This design was run with modified .lib files in place of the original ASAP7 PDK's. Gate delays, capacitances and power were changed (see the excerpt below), so these are not the results of the original ASAP7. The PDK's .lef, .gds and wire RC files are unchanged.

--- src/rtl/seq_alu.sv ---
// seq_alu: sequential ALU with single-cycle add/sub/and/or/slt and iterative
// shift-add multiply and restoring divide (one result bit per clock).
// Build option: define SEQ_ALU_DIV_EN to compile in the divider datapath;
// without it, opcode 110 is handled exactly like the reserved opcode 111.
module seq_alu #(
    parameter int WIDTH = 32
) (
    input  logic             clk,
    input  logic             rst,
    input  logic             start,
    input  logic [2:0]       alusel,
    input  logic [WIDTH-1:0] a,
    input  logic [WIDTH-1:0] b,
    output logic [WIDTH-1:0] c,
    output logic [WIDTH-1:0] hi,
    output logic             z,
    output logic             busy,
    output logic             done
);

    localparam int CNT_W = $clog2(WIDTH) + 1;

    localparam logic [2:0] OP_ADD  = 3'b000;
    localparam logic [2:0] OP_SUB  = 3'b001;
    localparam logic [2:0] OP_AND  = 3'b010;
    localparam logic [2:0] OP_OR   = 3'b011;
    localparam logic [2:0] OP_SLT  = 3'b100;
    localparam logic [2:0] OP_MUL  = 3'b101;
`ifdef SEQ_ALU_DIV_EN
    localparam logic [2:0] OP_DIVU = 3'b110;
`endif

    typedef enum logic [1:0] {IDLE, CALC, DONE} state_t;

    state_t             state_q, state_d;
    logic [WIDTH-1:0]   a_q;        // multiplicand
`ifdef SEQ_ALU_DIV_EN
    logic [WIDTH-1:0]   b_q;        // divisor
    logic [2:0]         op_q;       // opcode of the op in flight
`endif
    logic [CNT_W-1:0]   cnt_q;
    logic [WIDTH-1:0]   acc_q;      // product high word / partial remainder
    logic [WIDTH-1:0]   sh_q;       // multiplier shifting out / quotient shifting in
    logic [WIDTH-1:0]   c_q, hi_q;
    logic               z_q;

    logic               accept;
    logic               iter_op;
    logic               last_iter;
    logic [WIDTH-1:0]   sc_res;
    logic [WIDTH:0]     mul_sum;
    logic [WIDTH-1:0]   iter_hi, iter_lo;
`ifdef SEQ_ALU_DIV_EN
    logic [WIDTH:0]     div_shift;
    logic [WIDTH:0]     div_diff;
    logic               div_ge;
`endif

    // Request decode, single-cycle result and one multiply/divide step.
    always_comb begin
        accept    = start && (state_q != CALC);
        last_iter = (cnt_q == CNT_W'(WIDTH - 1));
`ifdef SEQ_ALU_DIV_EN
        iter_op   = (alusel == OP_MUL) || (alusel == OP_DIVU);
`else
        iter_op   = (alusel == OP_MUL);
`endif
        sc_res = '0;
        case (alusel)
            OP_ADD:  sc_res = a + b;
            OP_SUB:  sc_res = a - b;
            OP_AND:  sc_res = a & b;
            OP_OR:   sc_res = a | b;
            OP_SLT:  sc_res = (a < b) ? WIDTH'(1) : '0;
            default: sc_res = '0;
        endcase

        // Shift-add: add multiplicand when the multiplier LSB is set, then
        // shift the {acc, multiplier} pair right by one.
        mul_sum = {1'b0, acc_q} + (sh_q[0] ? {1'b0, a_q} : '0);
        iter_hi = mul_sum[WIDTH:1];
        iter_lo = {mul_sum[0], sh_q[WIDTH-1:1]};
`ifdef SEQ_ALU_DIV_EN
        // Restoring step: bring in the next dividend bit and subtract when it
        // fits. A zero divisor always "fits", which naturally yields an
        // all-ones quotient and leaves the dividend as the remainder.
        div_shift = {acc_q, sh_q[WIDTH-1]};
        div_diff  = div_shift - {1'b0, b_q};
        div_ge    = (div_shift >= {1'b0, b_q});
        if (op_q == OP_DIVU) begin
            iter_hi = div_ge ? div_diff[WIDTH-1:0] : div_shift[WIDTH-1:0];
            iter_lo = {sh_q[WIDTH-2:0], div_ge};
        end
`endif
    end

    // Next-state logic: single-cycle ops go straight to DONE.
    always_comb begin
        state_d = state_q;
        case (state_q)
            IDLE:    if (start) state_d = iter_op ? CALC : DONE;
            CALC:    if (last_iter) state_d = DONE;
            DONE:    state_d = start ? (iter_op ? CALC : DONE) : IDLE;
            default: state_d = IDLE;
        endcase
    end

    // State register.
    always_ff @(posedge clk or negedge rst) begin
        if (!rst) state_q <= IDLE;
        else      state_q <= state_d;
    end

    // Operand capture, iteration datapath and result registers.
    always_ff @(posedge clk or negedge rst) begin
        if (!rst) begin
            a_q   <= '0;
`ifdef SEQ_ALU_DIV_EN
            b_q   <= '0;
            op_q  <= '0;
`endif
            cnt_q <= '0;
            acc_q <= '0;
            sh_q  <= '0;
            c_q   <= '0;
            hi_q  <= '0;
            z_q   <= 1'b1;
        end else if (accept) begin
            a_q   <= a;
`ifdef SEQ_ALU_DIV_EN
            b_q   <= b;
            op_q  <= alusel;
`endif
            cnt_q <= '0;
            acc_q <= '0;
            sh_q  <= (alusel == OP_MUL) ? b : a;
            if (!iter_op) begin
                c_q  <= sc_res;
                hi_q <= '0;
                z_q  <= (sc_res == '0);
            end
        end else if (state_q == CALC) begin
            acc_q <= iter_hi;
            sh_q  <= iter_lo;
            cnt_q <= last_iter ? cnt_q : cnt_q + 1'b1;
            if (last_iter) begin
                c_q  <= iter_lo;
                hi_q <= iter_hi;
                z_q  <= (iter_lo == '0);
            end
        end
    end

    assign c    = c_q;
    assign hi   = hi_q;
    assign z    = z_q;
    assign busy = (state_q == CALC);
    assign done = (state_q == DONE);

endmodule

--- config.mk ---
export PLATFORM = asap7
export DESIGN_NAME = seq_alu
export DESIGN_NICKNAME = d
export VERILOG_FILES = /design/src/rtl/seq_alu.sv
export SDC_FILE = /design/constraint.sdc
export NUM_CORES = 1
export LEC_CHECK = 0
export BUFFER_PORTS_ARGS = -buffer_cell BUFx4_ASAP7_75t_R
export CORE_AREA = 2 2 28.5 28.7
export CORNER = TC
export CTS_BUF_LIST = BUFx16f_ASAP7_75t_R
export DETAILED_ROUTE_END_ITERATION = 10
export DIE_AREA = 0 0 30.5 30.7
export GPL_TIMING_DRIVEN = 0
export SLEW_MARGIN = 15
export SYNTH_ARGS = -nofsm -noshare
export SYNTH_HDL_FRONTEND = slang
export SYNTH_SLANG_ARGS = --single-unit
export TC_NLDM_LIB_FILES = /design/modified/asap7sc7p5t_AO_RVT_TT_nldm_211120.lib /design/modified/asap7sc7p5t_INVBUF_RVT_TT_nldm_220122.lib /design/modified/asap7sc7p5t_OA_RVT_TT_nldm_211120.lib /design/modified/asap7sc7p5t_SIMPLE_RVT_TT_nldm_211120.lib /design/modified/asap7sc7p5t_SEQ_RVT_TT_nldm_220123.lib
--- constraint.sdc ---
# times in ps, capacitances in fF
create_clock -name clk -period 2000 [get_ports clk]
set_clock_uncertainty 20 [all_clocks]
set_input_delay 200 -clock clk [delete_from_list [all_inputs] [get_ports clk]]
set_output_delay 200 -clock clk [all_outputs]
set_load 2 [all_outputs]
--- asap7_excerpts/config.mk ---
# Excerpt of asap7/config.mk
# A value set with ?= is a default, which the design's own settings replace.
export DONT_USE_CELLS          = *x1p*_ASAP7* *xp*_ASAP7*
export DONT_USE_CELLS          += SDF* ICG*
export IO_PLACER_H             ?= M4
export IO_PLACER_V             ?= M5
export MIN_ROUTING_LAYER       ?= M2
export MIN_CLK_ROUTING_LAYER   ?= M4
export MAX_ROUTING_LAYER       ?= M7
--- asap7_excerpts/tech.lef ---
# Excerpt of asap7/lef/asap7_tech_1x_201209.lef
LAYER M1
  TYPE ROUTING ;
  DIRECTION VERTICAL ;
  PITCH 0.036 ;
  WIDTH 0.018 ;
END M1
LAYER M2
  TYPE ROUTING ;
  DIRECTION HORIZONTAL ;
  WIDTH 0.018 ;
  PITCH 0.045 0.036 ;
END M2
LAYER M3
  TYPE ROUTING ;
  DIRECTION VERTICAL ;
  PITCH 0.036 ;
  WIDTH 0.018 ;
END M3
LAYER M4
  TYPE ROUTING ;
  DIRECTION HORIZONTAL ;
  PITCH 0.048 ;
  WIDTH 0.024 ;
END M4
LAYER M5
  TYPE ROUTING ;
  DIRECTION VERTICAL ;
  PITCH 0.048 ;
  WIDTH 0.024 ;
END M5
LAYER M6
  TYPE ROUTING ;
  DIRECTION HORIZONTAL ;
  PITCH 0.064 ;
  WIDTH 0.032 ;
END M6
LAYER M7
  TYPE ROUTING ;
  DIRECTION VERTICAL ;
  PITCH 0.064 ;
  WIDTH 0.032 ;
  TYPE ROUTING ;
  DIRECTION VERTICAL ;
END M7
# Excerpt of asap7/lef/asap7sc7p5t_28_R_1x_220121a.lef
SITE asap7sc7p5t
  CLASS CORE ;
  SIZE 0.054 BY 0.270 ;
END asap7sc7p5t
--- asap7_excerpts/setRC.tcl ---
# Excerpt of asap7/setRC.tcl
# kohm/um and fF/um, for estimates until the routed wires are extracted.
set_layer_rc -layer M2 -resistance 4.62311E-02 -capacitance 1.84542E-01
set_layer_rc -layer M3 -resistance 3.63251E-02 -capacitance 1.53955E-01
set_layer_rc -layer M4 -resistance 2.03083E-02 -capacitance 1.89434E-01
set_layer_rc -layer M5 -resistance 1.93005E-02 -capacitance 1.71593E-01
set_layer_rc -layer M6 -resistance 1.18619E-02 -capacitance 1.76146E-01
set_layer_rc -layer M7 -resistance 1.25311E-02 -capacitance 1.47030E-01
set_wire_rc -signal -resistance 3.23151E-02 -capacitance 1.73323E-01
set_wire_rc -clock -resistance 5.13971E-02 -capacitance 1.44549E-01
--- asap7_excerpts/modified/cells.lib ---
/* modified .lib (not the original values) */
/* Excerpt of the modified library that the flow read. Cells: for some kinds of gate, the type with
   the most instances after synthesis of run 1. It also covers part of the worst setup path after
   synthesis of run 1. Some of that path's arcs have their delay table, with only the index points
   near the path's slews and loads. Of an arc's conditions, only those that set its delay on the
   path are kept. The other tables are samples, cut to their first index points. All files have the
   units and conditions of the first. Everything else is left out. */
/* /design/modified/asap7sc7p5t_AO_RVT_TT_nldm_211120.lib (modified) */
library (asap7sc7p5t_AO_RVT_TT_nldm_211120) {
  delay_model : table_lookup;
  capacitive_load_unit (1,ff);
  leakage_power_unit : "1pW";
  time_unit : "1ps";
  voltage_unit : "1V";
  input_threshold_pct_fall : 50;
  input_threshold_pct_rise : 50;
  nom_voltage : 0.7;
  output_threshold_pct_fall : 50;
  output_threshold_pct_rise : 50;
  slew_lower_threshold_pct_fall : 10;
  slew_lower_threshold_pct_rise : 10;
  slew_upper_threshold_pct_fall : 90;
  slew_upper_threshold_pct_rise : 90;
  lu_table_template (delay_template_7x7_x1) {
    variable_1 : input_net_transition;
    variable_2 : total_output_net_capacitance;
  }
  power_lut_template (power_template_7x7_x1) {
    variable_1 : input_transition_time;
    variable_2 : total_output_net_capacitance;
  }
  cell (AO21x1_ASAP7_75t_R) {
    area : 0.08748;
    leakage_power () {
      value : 177.146;
    }
    pin (Y) {
      direction : output;
      function : "(A1 * A2) + (B)";
      internal_power () {
        related_pin : "B";
        when : "(!A1 * !A2)";
        rise_power (power_template_7x7_x1) {
          index_1 ("5, 10, 20");
          index_2 ("0.72, 1.44");
          values ( \
            "0.118254, 0.122997", \
            "0.113387, 0.117862", \
            "0.108618, 0.11239" \
          );
        }
      }
    }
    pin (A1) {
      direction : input;
      capacitance : 0.550465;
    }
    pin (A2) {
      direction : input;
      capacitance : 0.56432;
    }
    pin (B) {
      direction : input;
      capacitance : 0.56503;
    }
  }
  cell (AOI21x1_ASAP7_75t_R) {
    area : 0.11664;
    pin (Y) {
      direction : output;
      function : "(!A1 * !B) + (!A2 * !B)";
      timing () {
        related_pin : "A1";
        timing_sense : negative_unate;
        timing_type : combinational;
        cell_rise (delay_template_7x7_x1) {
          index_1 ("10, 20");
          index_2 ("1.44, 2.88, 5.76");
          values ( \
            "14.1154, 19.9297, 31.3121", \
            "16.6548, 22.48, 33.9714" \
          );
        }
      }
    }
    pin (A1) {
      direction : input;
      capacitance : 1.10139;
    }
    pin (A2) {
      direction : input;
      capacitance : 0.953656;
    }
    pin (B) {
      direction : input;
      capacitance : 1.12303;
    }
  }
}
/* /design/modified/asap7sc7p5t_INVBUF_RVT_TT_nldm_220122.lib (modified) */
library (asap7sc7p5t_INVBUF_RVT_TT_nldm_211120) {
  lu_table_template (delay_template_7x7_x1) {
    variable_1 : input_net_transition;
    variable_2 : total_output_net_capacitance;
  }
  cell (BUFx2_ASAP7_75t_R) {
    area : 0.0729;
    leakage_power () {
      value : 358.8;
    }
    pin (Y) {
      direction : output;
      function : "A";
      timing () {
        related_pin : "A";
        timing_sense : positive_unate;
        timing_type : combinational;
        cell_fall (delay_template_7x7_x1) {
          index_1 ("10, 20, 40, 80");
          index_2 ("5.76, 11.52, 23.04");
          values ( \
            "32.7613, 43.8918, 65.5917", \
            "36.8178, 48.0656, 69.7549", \
            "44.5116, 55.6869, 77.2797", \
            "55.3159, 66.6119, 88.3919" \
          );
        }
      }
    }
    pin (A) {
      direction : input;
      capacitance : 0.470166;
    }
  }
  cell (INVx1_ASAP7_75t_R) {
    area : 0.04374;
    leakage_power () {
      value : 77.7614;
    }
    pin (Y) {
      direction : output;
      function : "!A";
      timing () {
        related_pin : "A";
        timing_sense : negative_unate;
        timing_type : combinational;
        cell_rise (delay_template_7x7_x1) {
          index_1 ("5, 10, 20");
          index_2 ("0.72, 1.44");
          values ( \
            "6.07829, 8.6603", \
            "7.65544, 10.222", \
            "10.202, 13.4364" \
          );
        }
      }
    }
    pin (A) {
      direction : input;
      capacitance : 0.619928;
    }
  }
}
/* /design/modified/asap7sc7p5t_OA_RVT_TT_nldm_211120.lib (modified) */
library (asap7sc7p5t_OA_RVT_TT_nldm_211120) {
  lu_table_template (delay_template_7x7_x1) {
    variable_1 : input_net_transition;
    variable_2 : total_output_net_capacitance;
  }
  cell (OA21x2_ASAP7_75t_R) {
    area : 0.10206;
    leakage_power () {
      value : 433.886;
    }
    pin (Y) {
      direction : output;
      function : "(A1 * B) + (A2 * B)";
    }
    pin (A1) {
      direction : input;
      capacitance : 0.587965;
    }
    pin (A2) {
      direction : input;
      capacitance : 0.619984;
    }
    pin (B) {
      direction : input;
      capacitance : 0.607013;
    }
  }
  cell (OA22x2_ASAP7_75t_R) {
    area : 0.1458;
    pin (Y) {
      direction : output;
      function : "(A1 * B1) + (A1 * B2) + (A2 * B1) + (A2 * B2)";
      timing () {
        related_pin : "B1";
        timing_sense : positive_unate;
        timing_type : combinational;
        when : "(A1 * !A2 * !B2)";
        cell_fall (delay_template_7x7_x1) {
          index_1 ("10, 20");
          index_2 ("1.44, 2.88");
          values ( \
            "34.2452, 38.85", \
            "37.4911, 42.0889" \
          );
        }
      }
    }
    pin (A1) {
      direction : input;
      capacitance : 0.580069;
    }
    pin (A2) {
      direction : input;
      capacitance : 0.621015;
    }
    pin (B1) {
      direction : input;
      capacitance : 0.530161;
    }
    pin (B2) {
      direction : input;
      capacitance : 0.587939;
    }
  }
}
/* /design/modified/asap7sc7p5t_SIMPLE_RVT_TT_nldm_211120.lib (modified) */
library (asap7sc7p5t_SIMPLE_RVT_TT_nldm_211120) {
  lu_table_template (delay_template_7x7_x1) {
    variable_1 : input_net_transition;
    variable_2 : total_output_net_capacitance;
  }
  power_lut_template (power_template_7x7_x1) {
    variable_1 : input_transition_time;
    variable_2 : total_output_net_capacitance;
  }
  cell (AND2x2_ASAP7_75t_R) {
    area : 0.08748;
    leakage_power () {
      value : 241.155;
    }
    pin (Y) {
      direction : output;
      function : "(A * B)";
    }
    pin (A) {
      direction : input;
      capacitance : 0.507492;
    }
    pin (B) {
      direction : input;
      capacitance : 0.552638;
    }
  }
  cell (AND4x1_ASAP7_75t_R) {
    area : 0.10206;
    pin (Y) {
      direction : output;
      function : "(A * B * C * D)";
      timing () {
        related_pin : "D";
        timing_sense : positive_unate;
        timing_type : combinational;
        cell_fall (delay_template_7x7_x1) {
          index_1 ("10, 20");
          index_2 ("0.72, 1.44, 2.88");
          values ( \
            "15.084, 17.4326, 21.6573", \
            "18.2061, 20.5155, 24.7459" \
          );
        }
      }
    }
    pin (A) {
      direction : input;
      capacitance : 0.624351;
    }
    pin (B) {
      direction : input;
      capacitance : 0.580147;
    }
    pin (C) {
      direction : input;
      capacitance : 0.576769;
    }
    pin (D) {
      direction : input;
      capacitance : 0.596168;
    }
  }
  cell (FAx1_ASAP7_75t_R) {
    area : 0.20412;
    pin (CON) {
      direction : output;
      function : "(!A * !B) + (!A * !CI) + (!B * !CI)";
      timing () {
        related_pin : "CI";
        timing_sense : negative_unate;
        timing_type : combinational;
        when : "(A * !B)";
        cell_fall (delay_template_7x7_x1) {
          index_1 ("10, 20, 40, 80");
          index_2 ("1.44, 2.88, 5.76");
          values ( \
            "22.8773, 32.4491, 51.4292", \
            "26.447, 36.1267, 54.9951", \
            "33.8339, 43.5067, 62.6028", \
            "44.1732, 57.0611, 78.1833" \
          );
        }
      }
    }
    pin (SN) {
      direction : output;
      function : "(A * B * !CI) + (A * !B * CI) + (!A * B * CI) + (!A * !B * !CI)";
    }
    pin (A) {
      direction : input;
      capacitance : 2.00966;
    }
    pin (B) {
      direction : input;
      capacitance : 2.19638;
    }
    pin (CI) {
      direction : input;
      capacitance : 1.64391;
    }
  }
  cell (MAJx2_ASAP7_75t_R) {
    area : 0.13122;
    leakage_power () {
      value : 298.894;
    }
    pin (Y) {
      direction : output;
      function : "(A * B) + (A * C) + (B * C)";
    }
    pin (A) {
      direction : input;
      capacitance : 0.65738;
    }
    pin (B) {
      direction : input;
      capacitance : 1.24048;
    }
    pin (C) {
      direction : input;
      capacitance : 1.05491;
    }
  }
  cell (NAND2x1_ASAP7_75t_R) {
    area : 0.08748;
    leakage_power () {
      value : 228.089;
    }
    pin (Y) {
      direction : output;
      function : "(!A) + (!B)";
      timing () {
        related_pin : "A";
        timing_sense : negative_unate;
        timing_type : combinational;
        cell_rise (delay_template_7x7_x1) {
          index_1 ("5, 10, 20");
          index_2 ("0.72, 1.44, 2.88");
          values ( \
            "12.245, 15.7427, 22.5649", \
            "14.2691, 17.8817, 24.6811", \
            "18.5858, 22.1303, 29.014" \
          );
        }
      }
    }
    pin (A) {
      direction : input;
      capacitance : 1.04959;
    }
    pin (B) {
      direction : input;
      capacitance : 1.04975;
    }
  }
  cell (NOR2x1_ASAP7_75t_R) {
    area : 0.08748;
    leakage_power () {
      value : 179.718;
    }
    pin (Y) {
      direction : output;
      function : "(!A * !B)";
      timing () {
        related_pin : "B";
        timing_sense : negative_unate;
        timing_type : combinational;
        cell_rise (delay_template_7x7_x1) {
          index_1 ("40, 80");
          index_2 ("1.44, 2.88, 5.76");
          values ( \
            "15.7187, 21.4527, 30.3744", \
            "20.2957, 27.9516, 39.939" \
          );
        }
      }
    }
    pin (A) {
      direction : input;
      capacitance : 0.961306;
    }
    pin (B) {
      direction : input;
      capacitance : 0.976493;
    }
  }
  cell (OR3x1_ASAP7_75t_R) {
    area : 0.08748;
    leakage_power () {
      value : 183.743;
    }
    pin (Y) {
      direction : output;
      function : "(A) + (B) + (C)";
    }
    pin (A) {
      direction : input;
      capacitance : 0.532358;
    }
    pin (B) {
      direction : input;
      capacitance : 0.497756;
    }
    pin (C) {
      direction : input;
      capacitance : 0.498013;
    }
  }
  cell (OR4x1_ASAP7_75t_R) {
    area : 0.10206;
    pin (Y) {
      direction : output;
      function : "(A) + (B) + (C) + (D)";
      timing () {
        related_pin : "D";
        timing_sense : positive_unate;
        timing_type : combinational;
        cell_fall (delay_template_7x7_x1) {
          index_1 ("20, 40, 80");
          index_2 ("0.72, 1.44");
          values ( \
            "32.8257, 36.2113", \
            "35.6578, 39.0336", \
            "39.7223, 43.2036" \
          );
        }
      }
    }
    pin (A) {
      direction : input;
      capacitance : 0.536558;
    }
    pin (B) {
      direction : input;
      capacitance : 0.496669;
    }
    pin (C) {
      direction : input;
      capacitance : 0.492999;
    }
    pin (D) {
      direction : input;
      capacitance : 0.510509;
    }
  }
  cell (TIEHIx1_ASAP7_75t_R) {
    area : 0.04374;
    leakage_power () {
      value : 1.28018;
    }
    pin (H) {
      direction : output;
      function : "1";
    }
  }
  cell (XNOR2x2_ASAP7_75t_R) {
    area : 0.16038;
    leakage_power () {
      value : 364.267;
    }
    pin (Y) {
      direction : output;
      function : "(A * B) + (!A * !B)";
      internal_power () {
        related_pin : "B";
        when : "!A";
        rise_power (power_template_7x7_x1) {
          index_1 ("5, 10");
          index_2 ("1.44, 2.88");
          values ( \
            "0.455413, 0.462702", \
            "0.451731, 0.458718" \
          );
        }
      }
    }
    pin (A) {
      direction : input;
      capacitance : 0.807304;
    }
    pin (B) {
      direction : input;
      capacitance : 0.780489;
    }
  }
  cell (XOR2x2_ASAP7_75t_R) {
    area : 0.16038;
    pin (Y) {
      direction : output;
      function : "(A * !B) + (!A * B)";
      timing () {
        related_pin : "B";
        timing_sense : positive_unate;
        timing_type : combinational;
        when : "!A";
        cell_fall (delay_template_7x7_x1) {
          index_1 ("5, 10, 20, 40");
          index_2 ("1.44, 2.88, 5.76");
          values ( \
            "22.1057, 25.1507, 30.1116", \
            "23.2268, 26.2647, 31.2352", \
            "25.4527, 28.4931, 33.4549", \
            "29.5683, 32.6186, 37.5905" \
          );
        }
      }
    }
    pin (A) {
      direction : input;
      capacitance : 0.764295;
    }
    pin (B) {
      direction : input;
      capacitance : 0.806786;
    }
  }
}
/* /design/modified/asap7sc7p5t_SEQ_RVT_TT_nldm_220123.lib (modified) */
library (asap7sc7p5t_SEQ_RVT_TT_nldm_220123) {
  lu_table_template (delay_template_7x7) {
    variable_1 : input_net_transition;
    variable_2 : total_output_net_capacitance;
  }
  power_lut_template (passive_power_template_7x1) {
    variable_1 : input_transition_time;
  }
  cell (DFFASRHQNx1_ASAP7_75t_R) {
    area : 0.37908;
    leakage_power () {
      value : 701.189;
    }
    pin (QN) {
      direction : output;
      function : "IQN";
      timing () {
        related_pin : "CLK";
        timing_sense : non_unate;
        timing_type : rising_edge;
        cell_fall (delay_template_7x7) {
          index_1 ("5, 10, 20");
          index_2 ("0.72, 1.44");
          values ( \
            "68.0112, 75.5729", \
            "70.2361, 77.8153", \
            "74.6008, 82.182" \
          );
        }
      }
    }
    pin (CLK) {
      direction : input;
      capacitance : 0.518447;
      internal_power () {
        when : "(!D * !RESETN * !SETN * !QN)";
        rise_power (passive_power_template_7x1) {
          index_1 ("5, 10");
          values ( \
            "0.307066, 0.303724" \
          );
        }
      }
    }
    pin (D) {
      direction : input;
      capacitance : 0.62908;
    }
    pin (RESETN) {
      direction : input;
      capacitance : 0.828565;
    }
    pin (SETN) {
      direction : input;
      capacitance : 1.20898;
    }
    ff (IQN,IQNN) {
      clear : "!SETN";
      clocked_on : "CLK";
      next_state : "!D";
      preset : "!RESETN";
    }
  }
}
The following results are with the modified .lib, not the original.
== Word level (Yosys, flattened, before mapping) ==
Cells that the tools add are included.

* Register bits after elaboration: 169
* Bits of input ports: 70
* Word-level logic and storage cells: 66

* Add/subtract/negate cells: 4
* $lt $le $gt $ge: 1
* Equal/unequal tests: 13
* Muxes and demuxes: 28
* Bitwise gates (word level): 2
* Reduce and logical (&&, ||, !) cells: 10

{| class="wikitable"
|+ Operator list
! cell !! number
|-
| $mux 32 || 14
|-
| $pmux 32 s5 || 1
|-
| $logic_not 32->1 || 2
|-
| $add 32x32->33 || 1
|-
| $add 32x32->32 || 1
|-
| $and 32x32->32 || 1
|-
| $lt 32x32->1 || 1
|-
| $or 32x32->32 || 1
|-
| $sub 32x32->32 || 1
|-
| $mux 6 || 3
|-
| $mux 2 || 4
|-
| $add 6x1->6 const B || 1
|-
| $eq 3x2->1 const B || 2
|-
| $eq 3x3->1 const B || 2
|-
| $eq 6x5->1 const B || 1
|-
| $ne 2x2->1 const B || 3
|-
| $pmux 2 s3 || 1
|-
| $mux 1 || 5
|-
| $ne 2x1->1 const B || 2
|-
| $reduce_and 2->1 || 2
|-
| $reduce_bool 2->1 || 2
|-
| $eq 3x1->1 const B || 1
|-
| $logic_not 3->1 || 1
|-
| $reduce_and 3->1 || 1
|-
| other kinds (4) || 4
|}

== Logic depth before layout (Yosys ltp) ==
Gate-level depths: netlist of run 1.

* Depth after elaboration: 6
* Gate-level depth with buffers: 19
* Mapped depth without buffers: 15

== Worst setup path before layout of run 1 ==
Ideal clock, no wire load.

* Path type: register to register
* Start: reg sh_q[0]
* End: reg hi_q[29], in the netlist hi[29]
* Arrival time: 715.0 ps
* Data required time: 1948.9 ps
* Setup slack: 1233.9 ps
* Stages on the path, launching flop included: 20
* Path buffers: 5
* Path through: DFFASRHQNx1 BUFx2 BUFx2 BUFx2 BUFx2 BUFx2 NOR2x1 FAx1 OR4x1 AND4x1 OA211x2 OA22x2 OR5x1 AO32x1 AO21x1 AOI21x1 AOI21x1 OA21x2 XOR2x2 OAI22x1

* Longest elaborated chain between the ends: 5

{| class="wikitable"
|+ RTL lines
! element !! RTL line !! text
|-
| from (decl) || 43 || <nowiki>logic [WIDTH-1:0] sh_q;</nowiki>
|-
| from (signal assigned) || 136 || <nowiki>sh_q <= (alusel == OP_MUL) ? b : a;</nowiki>
|-
| from (signal assigned) || 144 || <nowiki>sh_q <= iter_lo;</nowiki>
|-
| $mux 32 || 80 || <nowiki>mul_sum = {1'b0, acc_q} + (sh_q[0] ? {1'b0, a_q} : '0);</nowiki>
|-
| $add 32x32->33 || 80 ||
|-
| $mux 32 || 146 || <nowiki>if (last_iter) begin</nowiki>
|-
| $mux 32 || 142 || <nowiki>end else if (state_q == CALC) begin</nowiki>
|-
| $mux 32 || 128 || <nowiki>end else if (accept) begin</nowiki>
|-
| to (signal assigned) || 148 || <nowiki>hi_q <= iter_hi;</nowiki>
|-
| to (decl) || 44 || <nowiki>logic [WIDTH-1:0] c_q, hi_q;</nowiki>
|}

Every way passes these cells. The select of a mux whose other input is x is not followed.
A chain may end at the register's enable or synchronous reset.

== Worst setup path in the final report of run 1 ==
* Start: reg sh_q[0]
* End: reg acc_q[29]

* Longest elaborated chain between the ends: 4

{| class="wikitable"
|+ RTL lines
! element !! RTL line !! text
|-
| $mux 32 || 80 ||
|-
| $add 32x32->33 || 80 ||
|-
| $mux 32 || 142 ||
|-
| $mux 32 || 128 ||
|-
| to (signal assigned) || 143 || <nowiki>acc_q <= iter_hi;</nowiki>
|-
| to (decl) || 42 || <nowiki>logic [WIDTH-1:0] acc_q;</nowiki>
|}

Every way passes these cells. The select of a mux whose other input is x is not followed.

== Cells and area after synthesis of run 1, for the excerpt's cell types ==
{| class="wikitable"
|+ Cells by type
! library cell !! number !! area of all instances (µm²)
|-
| AO21x1 || 222 || 19.421
|-
| INVx1 || 193 || 8.442
|-
| DFFASRHQNx1 || 169 || 64.065
|-
| BUFx2 || 145 || 10.570
|-
| AND2x2 || 137 || 11.985
|-
| NAND2x1 || 98 || 8.573
|-
| NOR2x1 || 98 || 8.573
|-
| XNOR2x2 || 88 || 14.113
|-
| MAJx2 || 81 || 10.629
|-
| OR3x1 || 79 || 6.911
|-
| OA21x2 || 68 || 6.940
|-
| XOR2x2 || 40 || 6.415
|-
| AOI21x1 || 40 || 4.666
|-
| AND4x1 || 25 || 2.552
|-
| OR4x1 || 22 || 2.245
|-
| OA22x2 || 7 || 1.021
|-
| FAx1 || 3 || 0.612
|-
| TIEHIx1 || 1 || 0.044
|-
| other types (32) || 440 || 54.704
|-
| total || 1956 || 242.480
|}

== Cell delays on the worst setup path before layout of run 1 ==
Ideal clock, no wire load.

* Path type: register to register
* Clock arrival at the launching flip-flop: 0.0 ps

{| class="wikitable"
|+ Arcs
! library cell !! arc !! edge in and out !! input slew (ps) !! load capacitance (fF) !! cell delay (ps)
|-
| DFFASRHQNx1 || CLK -> QN || rise -> fall || 0.0 || 0.94 || 68.1
|-
| BUFx2 || A -> Y || fall -> fall || 30.2 || 7.57 || 44.3
|-
| BUFx2 || A -> Y || fall -> fall || 34.3 || 6.96 || 44.7
|-
| BUFx2 || A -> Y || fall -> fall || 32.1 || 8.62 || 47.1
|-
| BUFx2 || A -> Y || fall -> fall || 38.3 || 9.51 || 51.1
|-
| BUFx2 || A -> Y || fall -> fall || 41.7 || 9.13 || 51.5
|-
| NOR2x1 || B -> Y || fall -> rise || 40.4 || 1.64 || 16.6
|-
| FAx1 || CI -> CON || rise -> fall || 20.5 || 2.83 || 36.0
|-
| OR4x1 || D -> Y || fall -> fall || 55.5 || 0.58 || 36.6
|-
| AND4x1 || D -> Y || fall -> fall || 11.2 || 1.43 || 17.8
|-
| OA211x2 || C -> Y || fall -> fall || 11.1 || 1.03 || 47.3
|-
| OA22x2 || B1 -> Y || fall -> fall || 17.7 || 1.70 || 37.6
|-
| OR5x1 || D -> Y || fall -> fall || 16.2 || 0.98 || 40.4
|-
| AO32x1 || A2 -> Y || fall -> fall || 15.0 || 1.87 || 36.0
|-
| AO21x1 || A1 -> Y || fall -> fall || 19.5 || 1.70 || 28.5
|-
| AOI21x1 || A1 -> Y || fall -> rise || 16.4 || 1.73 || 16.9
|-
| AOI21x1 || A2 -> Y || rise -> fall || 24.5 || 2.59 || 17.9
|-
| OA21x2 || A2 -> Y || fall -> fall || 23.5 || 0.80 || 34.7
|-
| XOR2x2 || B -> Y || fall -> fall || 11.7 || 2.07 || 24.9
|-
| OAI22x1 || B1 -> Y || fall -> rise || 11.8 || 0.63 || 17.0
|}

* Arrival time: 715.0 ps
* Data required time: 1948.9 ps
* Setup slack: 1233.9 ps

The following results are with the modified .lib, not the original.
==> results of run 1 <==
## cell families (layout without fill, tap and decap cells)
kind of cell | after synthesis | count (layout) | synth area share
simple gates | 602 | 602 | 0.2238
compound gates | 612 | 612 | 0.2910
fa+ha+maj | 85 | 85 | 0.04696
other cells | 1 | 169 | 0.0001804
xor+xnor | 129 | 129 | 0.08538
buf+inv | 358 | 482 | 0.08845
flops | 169 | 169 | 0.2642
## layer usage
layer  vias up  GRT usage  routed length (um)
M3        1455     0.1999                3838
M5           2    0.03228                 368
M7           -          0                   0
M4         202    0.02433                 822
M1        7217          -                   -
M2       11460     0.2093                2688
M6           0          0                   0
## sequential cells by signal, summed over array words and instances, names as in the netlist
| register | count |
|---|---|
| a_q | 32 |
| acc_q | 32 |
| c | 32 |
| cnt_q | 6 |
| hi | 32 |
| sh_q | 32 |
| state_q | 2 |
| z | 1 |
## through the flow
stage	setup WS [ps]	power [mW]
finish	1114	0.4119
global placement	1150	0.2954
global route	1100	0.4232
CTS	1126	0.4115
floorplan	1234	0.2578
detailed placement	1141	0.2967
## power by group through the flow
stage | Clock [mW] | Sequential, mW | Combinational [mW]
floorplan | 0 | 0.117 | 0.140
global placement | 0 | 0.119 | 0.176
detailed placement | 0 | 0.119 | 0.177
CTS | 0.116 | 0.117 | 0.178
global route | 0.120 | 0.118 | 0.185
finish | 0.116 | 0.117 | 0.178
## worst min path at each step
stage	start	endpoint	slack, ps
final	c[31]$_DFFE_PN0P_	c[31]$_DFFE_PN0P_	53
after global routing	c[31]$_DFFE_PN0P_	c[31]$_DFFE_PN0P_	56
after CTS	cnt_q[4]$_DFFE_PN0P_	cnt_q[4]$_DFFE_PN0P_	53
after detailed placement	cnt_q[4]$_DFFE_PN0P_	cnt_q[4]$_DFFE_PN0P_	53
after global placement	cnt_q[4]$_DFFE_PN0P_	cnt_q[4]$_DFFE_PN0P_	53
after floorplan	cnt_q[4]$_DFFE_PN0P_	cnt_q[4]$_DFFE_PN0P_	50
## cells in the final DEF, fill, tap and decap left out, drive strengths merged, types with 76 or more instances in the layout
master,instances
MAJ,82
TIEHI,169
BUF,273
DFFASRHQN,169
NAND2,98
AND3,76
AND2,137
INV,203
XNOR2,88
NOR2,98
OR3,79
AO21,223
## layout make-up
type | count | area share
plain buffers | 163 | 0.04674
multi-input cells | 1428 | 0.5697
repair buffers | 92 | 0.03594
well taps | 246 | 0.02604
flip-flops and latches | 169 | 0.2326
clock buffers | 18 | 0.02096
inverters | 195 | 0.03113
tie cells | 169 | 0.02684
clock inverters | 14 | 0.01000
==> results.md, run 1 <==
- The area of the die is about 940 sq um.
- The leakage power summed over all cells is 414.3 nW.
- The CTS tree is built.
- The finished cells cover roughly 280 sq um.
- The global-route wire length before repair is between 10 and 15 mm.
- Counting tap cells, the placed design contains a total of 2462 instances.
- The total track usage is 0.09588.
- The root buffer selected by CTS is BUFx16f_ASAP7_75t_R.
- The run finished with clean final reports.
- STA puts the critical path data arrival time at between 900 and 1000 ps.
- Subtracting the final worst setup slack from the clock period gives 886.4 ps.
- The count of cells along the worst register-to-register path is 19.
- The detailed placer's ending HPWL is roughly 6.3 mm.
- For this run, asynchronously set or reset flops after synthesis account for 1.000.
- The count of synthesis-stage warnings from yosys is 1.
- Of the total power, combinational logic draws 0.433.
- The worst-case IR drop observed on VDD is ~0.00090 V.
- Traced cell by cell, the critical path runs through BUFx2 -> BUFx2 -> BUFx2 -> BUFx2 -> BUFx2 -> NOR2x1 -> FAx1 -> OR4x1 -> AND4x1 -> OA211x2 -> OA22x2 -> OR5x1 -> AO32x1 -> AO21x1 -> AOI21x1 -> AOI21x1 -> OA21x2 -> XOR2x2 -> OAI22x1.
- The floorplan die width is 30.50 um.
- The sequential fraction of the synthesis area is 0.2642.
- The worst setup path is of the register to register kind.
- The clock group share of total power is 0.282.
- The data required time of the critical path is 2015 ps.
- The total routed wirelength is ~7.7 mm.
- The number of diodes is 0.
- The clock passes through at most 2 buffers.
- Of the post-synthesis cell area, the dominant cell type holds 0.2642.
- For this design the total switching power over the nets is around 0.16 mW.
- The placer congestion estimate is ~0.6.
- The number of distinct library cells after synthesis is 50.
- The tree built by TritonCTS fans out to about 170 sinks.
- Of all cell types, the one taking the most synthesized area is DFFASRHQNx1_ASAP7_75t_R.
- The total overflow left after global routing is 0.
- The element type at the critical path start is a register.
- In this run the number of cells on the critical path is 19.
- The clock input transition at the sequential cells of the worst setup and hold paths is 17 ps.
- The initial core utilization is 0.3470.
- By area the synthesized netlist is led by DFFASRHQNx1_ASAP7_75t_R (26%), AO21x1_ASAP7_75t_R (8.0%), XNOR2x2_ASAP7_75t_R (5.8%).
- Hold timing on the final database bottoms out at a slack of around 53 ps.
- For this run, the number of standard cells in the final layout without fillers is 2494.
- The number of detailed-routing iterations run before antenna repair is 6.
- Counting every instance in the synthesized netlist gives roughly 2000.
- The number of pins exceeding their max-slew limit in the final report is 0.
- The post-cts sizing count is 0.
- The largest net degree at the start of global routing is 65.
- The number of buffers inserted by port buffering is 90.
- Across the whole layout, storage elements account for between 60 and 70 sq um.
- Dividing the final minimum period by the clock period gives 0.4432.
- The number of hold-slack violations in the final timing report came to 0.
- After synthesis the netlist holds a flip-flop and latch count of 169.
- The number of buffers added by the clock tree synthesis step is 17.
- The transition time at the pin with the least slew margin is approximately 150 ps.
- The register-to-register setup slack is between 1000 and 1500 ps.
- AO21x1_ASAP7_75t_R is the most common cell in the netlist.
- The tool flagged a number of max-cap violations equal to 0.
- The core utilization of the finished layout is 0.3942.
- In the final layout, the multi-input gates occupy 156.9 sq um.
- After detailed placement, the total cell area comes to ~270 sq um.
- In this run the standard cell core region covers 698.7 sq um.
- In this run the mean area of a mapped cell was 0.1240 sq um.
- The kind of cell with the highest combined delay on the critical path is buffers and inverters.
- The setup TNS is 0 ps.
- The cell occurring most often along the worst timing path is BUFx2_ASAP7_75t_R.
- The share of total power in sequential cells is 0.285.
- The number of rows in the core area is a little under 100.
- The most used flip-flop cell after synthesis is DFFASRHQNx1_ASAP7_75t_R.
- Dividing total power by cell area gives a power density of between 1000 and 1500 nW/um^2.
- In this design, the stage delay of the slowest critical-path cell is 76 ps.
- Counting the fill cells in the layout gives about 3500.
- The cell at the slowest stage of the critical path is DFFASRHQNx1_ASAP7_75t_R.
- The number of H-tree branching levels is 4.
- The number of nets in the layout is around 2300.
- The total of hold buffers inserted after clock tree synthesis is 0.
- The top-level port count is 137.
- The via density per instance is around 8.2.
- The share of post-route cells with drive strength above 1 is 0.3741.
- For this run, the top clock speed supported by timing is between 1 and 1.5 GHz.
- The average wire per cell in the routed design is 3.095 um.
- In this run, the number of DRC markers left after iteration 0 of detailed routing was 525.
- Setup repair after global routing left no endpoint under its margin.
- The critical path startpoint is sh_q[0]$_DFFE_PN0P_.
- The count of nets left with antenna violations once routing finished came out at 0.
- The class of the tightest hold or removal check is register to register.
- Of all nets on the critical path, the largest fanout is 10.
- Setup violations remaining at the end of the flow were counted as 0.
- The most critical setup path has its endpoint at acc_q[29]$_DFFE_PN0P_.
- Summing over every cut layer, the via total after detailed routing is about 20000.
- The critical path contains buffers and inverters numbering 5 combined.
- Of the total power, the share spent switching nets is 0.3769.
- After clock tree synthesis, the setup repair step added 0 buffers.
- The cell area after technology mapping is 242.5 sq um.
- The insertion delay of the later-clocked pin in the worst-skew pair is approximately 70 ps.
- The worst register-to-register path ends at acc_q[29]$_DFFE_PN0P_.
- The normalized max-slew margin is 0.5325.
- Counting instances, the worst hold path has a depth of 1.
- The cell-internal power is approximately 0.26 mW.
- The floorplan step set the die height to slightly above 30 um.
- The startpoint identified for the worst register-to-register timing path is sh_q[0]$_DFFE_PN0P_.
- The via count of the first global-routing pass was 17790.
- After synthesis, the most frequently instantiated cells are AO21x1_ASAP7_75t_R (222), INVx1_ASAP7_75t_R (193), DFFASRHQNx1_ASAP7_75t_R (169).
- The worst setup path is captured at a register.
- For this run, design rule violations remaining after detail routing come to 0.
- Compared with the post-synthesis result, the final layout area differs by 13.59%.
(Power assumes the default switching activity.)
==> run 2, diff against run 1 <==
==> constraint.sdc (replaced) <==
# times in ps, capacitances in fF
create_clock -name clk -period 870 [get_ports clk]
set_clock_uncertainty 20 [all_clocks]
set_input_delay 87 -clock clk [delete_from_list [all_inputs] [get_ports clk]]
set_output_delay 87 -clock clk [all_outputs]
set_load 2 [all_outputs]
The following results are with the modified .lib, not the original.
==> results.md, run 2 (synthesis gave the netlist of run 1 again) <==
- The final non-filler cell total is 2494 (unchanged).
- The total routed wirelength is 7.699 mm (-0.25%).
- The area of the die was 936.4 sq um (unchanged).
- The longest individual stage delay on the worst path is 80 ps (+4 ps).
- The class of the most critical setup path is register to register.
- The average wire per cell in the routed design was 3.087 um (-0.25%).
- STA classifies the critical path startpoint as a register.
- The finished layout cell area came to 275.4 sq um (unchanged).
- The data required time of the critical path is 886 ps (-1129 ps).
- The M2 layer wirelength in the final routing is 2.660 mm (-1.0%).
- The worst setup slack after placement is 11.34 ps (-1130 ps).
- The worst setup path is captured at a register.
- The post-cts sizing count is 0 (unchanged).
- The number of pins exceeding their max-slew limit in the final report is 0 (unchanged).
- The share of post-route cells with drive strength above 1 came to 0.3741 (unchanged).
- The post-detailed-route count of antenna-violating nets is 0 (unchanged).
- The number of rows in the core area came to 98 (unchanged).
- The total congestion overflow after global routing was 0 (unchanged).
- The transition time at the pin with the least slew margin is 135.3 ps (-14.32 ps).
- The detailed placer's ending HPWL is 6.311 mm (unchanged).
- The number of detailed-routing iterations run before antenna repair is 4 (-2).
- The cell count after placement was 2462 (unchanged).
- The via density per instance was 8.162 (about the same).
- The time the worst path needs with I/O delays and setup was 841.1 ps (-45.35 ps).
- The number of buffers inserted by port buffering is 90 (unchanged).
- The area growth from synthesis to layout is 13.59% (unchanged).
- The buffer count from post-CTS setup fixing is 0 (unchanged).
- The number of sinks driven by the clock tree is 169 (unchanged).
- Walking the worst path, the cells encountered are BUFx2 -> BUFx2 -> BUFx2 -> BUFx2 -> NOR2x1 -> FAx1 -> OR4x1 -> AND4x1 -> OA211x2 -> OA22x2 -> OR5x1 -> AO32x1 -> AO21x1 -> AOI21x1 -> AOI21x1 -> OA21x2 -> XOR2x2 -> OAI22x1.
- The vertical die dimension was 30.70 um (unchanged).
- The least setup slack across all paths after layout was 28.93 ps (-1085 ps).
- The leakage power summed over all cells is 414.3 nW (about the same).
- The floorplan core area is 698.7 sq um (unchanged).
- The maximum fanout encountered on the critical timing path is 19 (+9).
- The top cell types in the final layout, fill and taps aside, are AO21x1_ASAP7_75t_R (222), INVx1_ASAP7_75t_R (193), DFFASRHQNx1_ASAP7_75t_R (169), TIEHIx1_ASAP7_75t_R (169), BUFx2_ASAP7_75t_R (145).
- The clock input transition at the sequential cells of the worst setup and hold paths is 16 ps (about the same).
- The largest net degree at the start of global routing is 65 (unchanged).
- The global-route wire length before repair is 11.02 mm (-0.16%).
- The arrival time at the worst endpoint is 857 ps (-45 ps).
- The number of buffers between clock root and the deepest sink is 2 (unchanged).
- The power per cell area is 3433 nW/um^2 (+130%).
- In this run the worst hold path is classified as input port to async pin.
- The final hold slack is 18.90 ps (-34.51 ps).
- The sum of M3 wire segment lengths after detailed routing is 3.828 mm (-0.26%).
- The post-route clock period utilization is 0.9667 (+0.5235).
- The placer congestion estimate is 0.6175 (unchanged).
- The max-capacitance violation count is 0 (unchanged).
- The root buffer selected by CTS is BUFx16f_ASAP7_75t_R.
- The top-level port count was 137 (unchanged).
- The violation count after the first detailed-route iteration is 496 (-5.5%).
- The setup TNS is 0 ps (unchanged).
- Setup repair after global routing left no endpoint under its margin.
- Among the stages of the critical path, the cell type that occurs most often is BUFx2_ASAP7_75t_R.
- The number of diodes is 0 (unchanged).
- The library cell used most frequently in the layout, excluding fill and tap cells, is AO21x1_ASAP7_75t_R.
- The total design power came to 0.9457 mW (+130%).
- The total of fill cells in the finished design is 3511 (-0.028%).
- The insertion delay of the later-clocked pin in the worst-skew pair is 71 ps (about the same).
- The number of buffers added by the clock tree synthesis step is 17 (unchanged).
- The peak clock frequency supported by timing was 1.189 GHz (+5.4%).
- The via count of the first global-routing pass was 17800 (+0.067%).
- The number of H-tree branching levels is 4 (unchanged).
- The count of unresolved DRC violations after routing was 0 (unchanged).
- The initial core utilization came to 0.3470 (unchanged).
- The total via count in the routed design is 20360 (+0.098%).
- The maximum vdd ir drop is 0.002068 V (+130%).
- The placed cell area is 266.9 sq um (unchanged).
- The number of hold-slack violations in the final timing report is 0 (unchanged).
- The CTS tree is built.
- The slowest stage of the critical path belongs to the cell BUFx2_ASAP7_75t_R.
- The number of failing setup endpoints in the final timing report was 0 (unchanged).
- The normalized max-slew margin is 0.5772 (+0.04473).
- The combined buffer and inverter count along the critical path is 4 (-1).
- Among cell families on the critical path, the largest total delay comes from compound AO/OA/AOI/OAI gates.
- The total track usage is 0.09567 (-0.0002087).
- The run finished with clean final reports.
- The floorplan die width is 30.50 um (unchanged).
- The number of nets in the layout is 2308 (unchanged).
- The M4 wire length is 840 um (+2.2%).
- The core utilization of the finished layout is 0.3942 (unchanged).
-- run 2: cell counts in the layout (fill, tap and decap cells not counted) --
Identical to the previous run, type by type.
-- run 2: worst register-to-register path: stages, from the launching register on --
cell                     delay (ps)
DFFASRHQNx1_ASAP7_75t_R          76
BUFx2_ASAP7_75t_R                49
BUFx2_ASAP7_75t_R                54
BUFx2_ASAP7_75t_R                57
BUFx2_ASAP7_75t_R                83
NOR2x1_ASAP7_75t_R               28
FAx1_ASAP7_75t_R                 47
OR4x1_ASAP7_75t_R                40
AND4x1_ASAP7_75t_R               20
OA211x2_ASAP7_75t_R              50
OA22x2_ASAP7_75t_R               40
OR5x1_ASAP7_75t_R                45
AO32x1_ASAP7_75t_R               39
AO21x1_ASAP7_75t_R               33
AOI21x1_ASAP7_75t_R              21
AOI21x1_ASAP7_75t_R              21
OA21x2_ASAP7_75t_R               38
XOR2x2_ASAP7_75t_R               25
OAI22x1_ASAP7_75t_R              19
-- run 2: timing repair --
| item | 4_1_cts | 5_1_grt |
|---|---|---|
| setup endpoints to repair | 2 | 0 |
| endpoints found under the hold margin | 5 | 0 |
| hold buffers | 1 | 0 |
-- run 2: area by class of cell --
type / count / area (sq um) / share of cell area
multi-input cells: 1428 / 156.9 / 0.5697
flip-flops and latches: 169 / 64.06 / 0.2326
plain buffers: 162 / 12.80 / 0.04648
repair buffers: 93 / 9.973 / 0.03621
inverters: 195 / 8.573 / 0.03113
tie cells: 169 / 7.392 / 0.02684
well taps: 246 / 7.173 / 0.02604
clock buffers: 18 / 5.774 / 0.02096
clock inverters: 14 / 2.756 / 0.01000
-- run 2: where the power goes --
| part | internal, mW | switching, mW |
|---|---|---|
| clock network | 0.150 | 0.117 |
| logic | 0.195 | 0.214 |
| registers | 0.244 | 0.0254 |
| total | 0.589 | 0.356 |
-- run 2: path summary, 6_finish.rpt --
| kind | start | endpoint | slack [ps] | cells past startpoint |
|---|---|---|---|---|
| setup / recovery | sh_q[0]$_DFFE_PN0P_ | acc_q[29]$_DFFE_PN0P_ | 29 | 18 |
| hold / removal | rst | hi[9]$_DFFE_PN0P_ | 19 | 2 |
| setup reg to reg | sh_q[0]$_DFFE_PN0P_ | acc_q[29]$_DFFE_PN0P_ | 29 | 18 |
| hold reg to reg | c[31]$_DFFE_PN0P_ | c[31]$_DFFE_PN0P_ | 53 | 1 |
| max in group asynchronous | rst | c[7]$_DFFE_PN0P_ | 642 | 4 |
| min in group clk | a[0] | a_q[0]$_DFFE_PN0P_ | 23 | 2 |
-- run 2: per-layer routing --
metal	track usage	vias up
M7	0	-
M3	0.1994	1478
M2	0.2087	11450
M6	0	0
M4	0.02454	207
M5	0.03228	2
M1	-	7217
==> run 3, diff against run 2 <==
--- a/config.mk
+++ b/config.mk
@@ -6,11 +6,11 @@
 export NUM_CORES = 1
 export LEC_CHECK = 0
 export BUFFER_PORTS_ARGS = -buffer_cell BUFx4_ASAP7_75t_R
-export CORE_AREA = 2 2 28.5 28.7
+export CORE_AREA = 2 2 25.7 31.8
 export CORNER = TC
 export CTS_BUF_LIST = BUFx16f_ASAP7_75t_R
 export DETAILED_ROUTE_END_ITERATION = 10
-export DIE_AREA = 0 0 30.5 30.7
+export DIE_AREA = 0 0 27.7 33.8
 export GPL_TIMING_DRIVEN = 0
 export SLEW_MARGIN = 15
 export SYNTH_ARGS = -nofsm -noshare
The following results are with the modified .lib, not the original.
==> results.md, run 3 (synthesis gave the netlist of run 1 again) <==
- The average wire per cell in the routed design was 3.176 um (+2.9%).
- The top cell types in the final layout, fill and taps aside, are AO21x1_ASAP7_75t_R (222), INVx1_ASAP7_75t_R (193), DFFASRHQNx1_ASAP7_75t_R (169), TIEHIx1_ASAP7_75t_R (169), BUFx2_ASAP7_75t_R (145).
- The total routed wirelength came to 7.832 mm (+1.7%).
- The post-cts sizing count came to 0 (unchanged).
- The maximum fanout encountered on the critical timing path is 19 (unchanged).
- The top-level port count is 137 (unchanged).
- The violation count after the first detailed-route iteration is 393 (-21%).
- The via density per instance is 8.252 (+1.1%).
- The worst setup path is launched from a register.
- The flow ran to the end, and the final reports show no timing, DRC or antenna violations.
- The detailed placer's ending HPWL is 6.422 mm (+1.7%).
- The number of pins exceeding their max-slew limit in the final report is 0 (unchanged).
- The floorplan die width was 27.70 um (-9.2%).
- The combined buffer and inverter count along the critical path is 4 (unchanged).
- The number of nets in the layout is 2308 (unchanged).
- The total of fill cells in the finished design is 3482 (-0.83%).
- The clock input transition at the sequential cells of the worst setup and hold paths came to 19 ps (+4 ps).
- The endpoint type of the worst setup path is a register.
- The setup TNS came to 0 ps (unchanged).
- The root buffer selected by CTS is BUFx16f_ASAP7_75t_R.
- The finished layout cell area is 276.8 sq um (+0.51%).
- The peak clock frequency supported by timing is 1.189 GHz (about the same).
- The number of rows in the core area is 109 (+11%).
- The number of buffers inserted by port buffering came to 90 (unchanged).
- The longest individual stage delay on the worst path was 82 ps (+2 ps).
- The CTS tree is built.
- The final non-filler cell total is 2466 (-1.1%).
- The max-capacitance violation count was 0 (unchanged).
- The number of failing setup endpoints in the final timing report is 0 (unchanged).
- The global-route wire length before repair is 11.22 mm (+1.8%).
- The post-route clock period utilization is 0.9668 (about the same).
- The maximum vdd ir drop is 0.001783 V (-14%).
- The area of the die came to 936.3 sq um (about the same).
- The power per cell area came to 3530 nW/um^2 (+2.8%).
- The total via count in the routed design is 20350 (-0.025%).
- The transition time at the pin with the least slew margin is 151.6 ps (+16.28 ps).
- The number of diodes was 0 (unchanged).
- The via count of the first global-routing pass is 17990 (+1.1%).
- The buffer count from post-CTS setup fixing is 0 (unchanged).
- The placed cell area came to 266.1 sq um (-0.31%).
- From synthesis to final layout, the design area changed by 14.17%.
- The insertion delay of the later-clocked pin in the worst-skew pair is 78 ps (+7 ps).
- The arrival time at the worst endpoint was 860 ps (+3 ps).
- The total congestion overflow after global routing is 0 (unchanged).
- The signal on the critical path passes through BUFx2 -> BUFx2 -> BUFx2 -> BUFx2 -> NOR2x1 -> FAx1 -> OR4x1 -> AND4x1 -> OA211x2 -> OA22x2 -> OR5x1 -> AO32x1 -> AO21x1 -> AOI21x1 -> AOI21x1 -> OA21x2 -> XOR2x2 -> OAI22x1.
- The time the worst path needs with I/O delays and setup is 841.1 ps (+0.02020 ps).
- The vertical die dimension is 33.80 um (+10%).
- The class of the most critical setup path is register to register.
- The number of H-tree branching levels came to 4 (unchanged).
- The initial core utilization came to 0.3491 (+0.002106).
- The cell occurring most often along the worst timing path is BUFx2_ASAP7_75t_R.
- The number of buffers added by the clock tree synthesis step is 17 (unchanged).
- The min-delay analysis places its worst path in the category input port to async pin.
- Setup repair after global routing left no endpoint under its margin.
- The share of post-route cells with drive strength above 1 came to 0.3741 (unchanged).
- The number of buffers between clock root and the deepest sink came to 2 (unchanged).
- The placer congestion estimate is 0.6503 (+5.3%).
- The total track usage was 0.09761 (+0.001934).
- The kind of cell with the highest combined delay on the critical path is compound AO/OA/AOI/OAI gates.
- The data required time of the critical path was 889 ps (+3 ps).
- The cell count after placement was 2434 (-1.1%).
- The floorplan core area is 694.5 sq um (-0.60%).
- The number of sinks driven by the clock tree came to 169 (unchanged).
- The cell at the slowest stage of the critical path is BUFx2_ASAP7_75t_R.
- The core utilization of the finished layout is 0.3986 (+0.004407).
- The number of detailed-routing iterations run before antenna repair came to 4 (unchanged).
- The leakage power summed over all cells came to 416.3 nW (+0.49%).
- The most common cell after layout, fill and taps aside is AO21x1_ASAP7_75t_R.
- The count of unresolved DRC violations after routing is 0 (unchanged).
- The normalized max-slew margin came to 0.5263 (-0.05089).
- The largest net degree at the start of global routing is 59 (-9.2%).
- The post-detailed-route count of antenna-violating nets is 0 (unchanged).
- The number of hold-slack violations in the final timing report came to 0 (unchanged).
==> run 3: worst paths after layout <==
path	endpoint	slack, ps	cells past startpoint	from
worst max-delay path	hi[29]$_DFFE_PN0P_	29	18	sh_q[0]$_DFFE_PN0P_
worst min-delay path	hi[10]$_DFFE_PN0P_	10	2	rst
worst max register to register	hi[29]$_DFFE_PN0P_	29	18	sh_q[0]$_DFFE_PN0P_
worst min register to register	c[25]$_DFFE_PN0P_	54	1	c[25]$_DFFE_PN0P_
max in group asynchronous	hi[24]$_DFFE_PN0P_	626	4	rst
min in group clk	a_q[0]$_DFFE_PN0P_	22	2	a[0]
==> run 3: where the power goes <==
part	switching (mW)	internal, mW	total (mW)
combinational	0.215	0.195	0.410
sequential	0.0256	0.244	0.269
clock	0.145	0.153	0.298
==> run 3: metal layers <==
metal  global-route usage  wire [um]  share of wire  vias up
M4                0.01863        690          0.088      189
M6                      0          0              0        0
M7                      0          0              0        -
M1                      -          -              -     7216
M5                0.03531        407          0.052        2
M2                 0.1959       2544           0.32    11550
M3                 0.2204       4189           0.53     1395
==> run 3: final cells by class <==
| type | instances | area (sq um) | share of cell area |
|---|---|---|---|
| clock inverters | 15 | 5.293 | 0.01912 |
| flip-flops and latches | 169 | 64.06 | 0.2314 |
| clock buffers | 17 | 5.453 | 0.01970 |
| tie cells | 169 | 7.392 | 0.02670 |
| inverters | 195 | 8.573 | 0.03097 |
| multi-input cells | 1428 | 156.9 | 0.5669 |
| well taps | 218 | 6.357 | 0.02296 |
| plain buffers | 162 | 12.80 | 0.04624 |
| repair buffers | 93 | 9.973 | 0.03602 |
==> run 3: timing repair <==
action	in CTS	in global routing
endpoints found under the setup margin	0	4
endpoints found under the hold margin	28	0
hold buffers	1	0
==> run 3: through the flow <==
stage	total power, mW	setup WS [ps]	hold slack [ps]
detailed placement	0.6828	10.92	54.92
global placement	0.6797	15.11	53.33
CTS	0.9782	1.021	15.98
global route	1.004	6.243	12.90
finish	0.9773	28.91	9.676
floorplan	0.5921	103.9	32.33
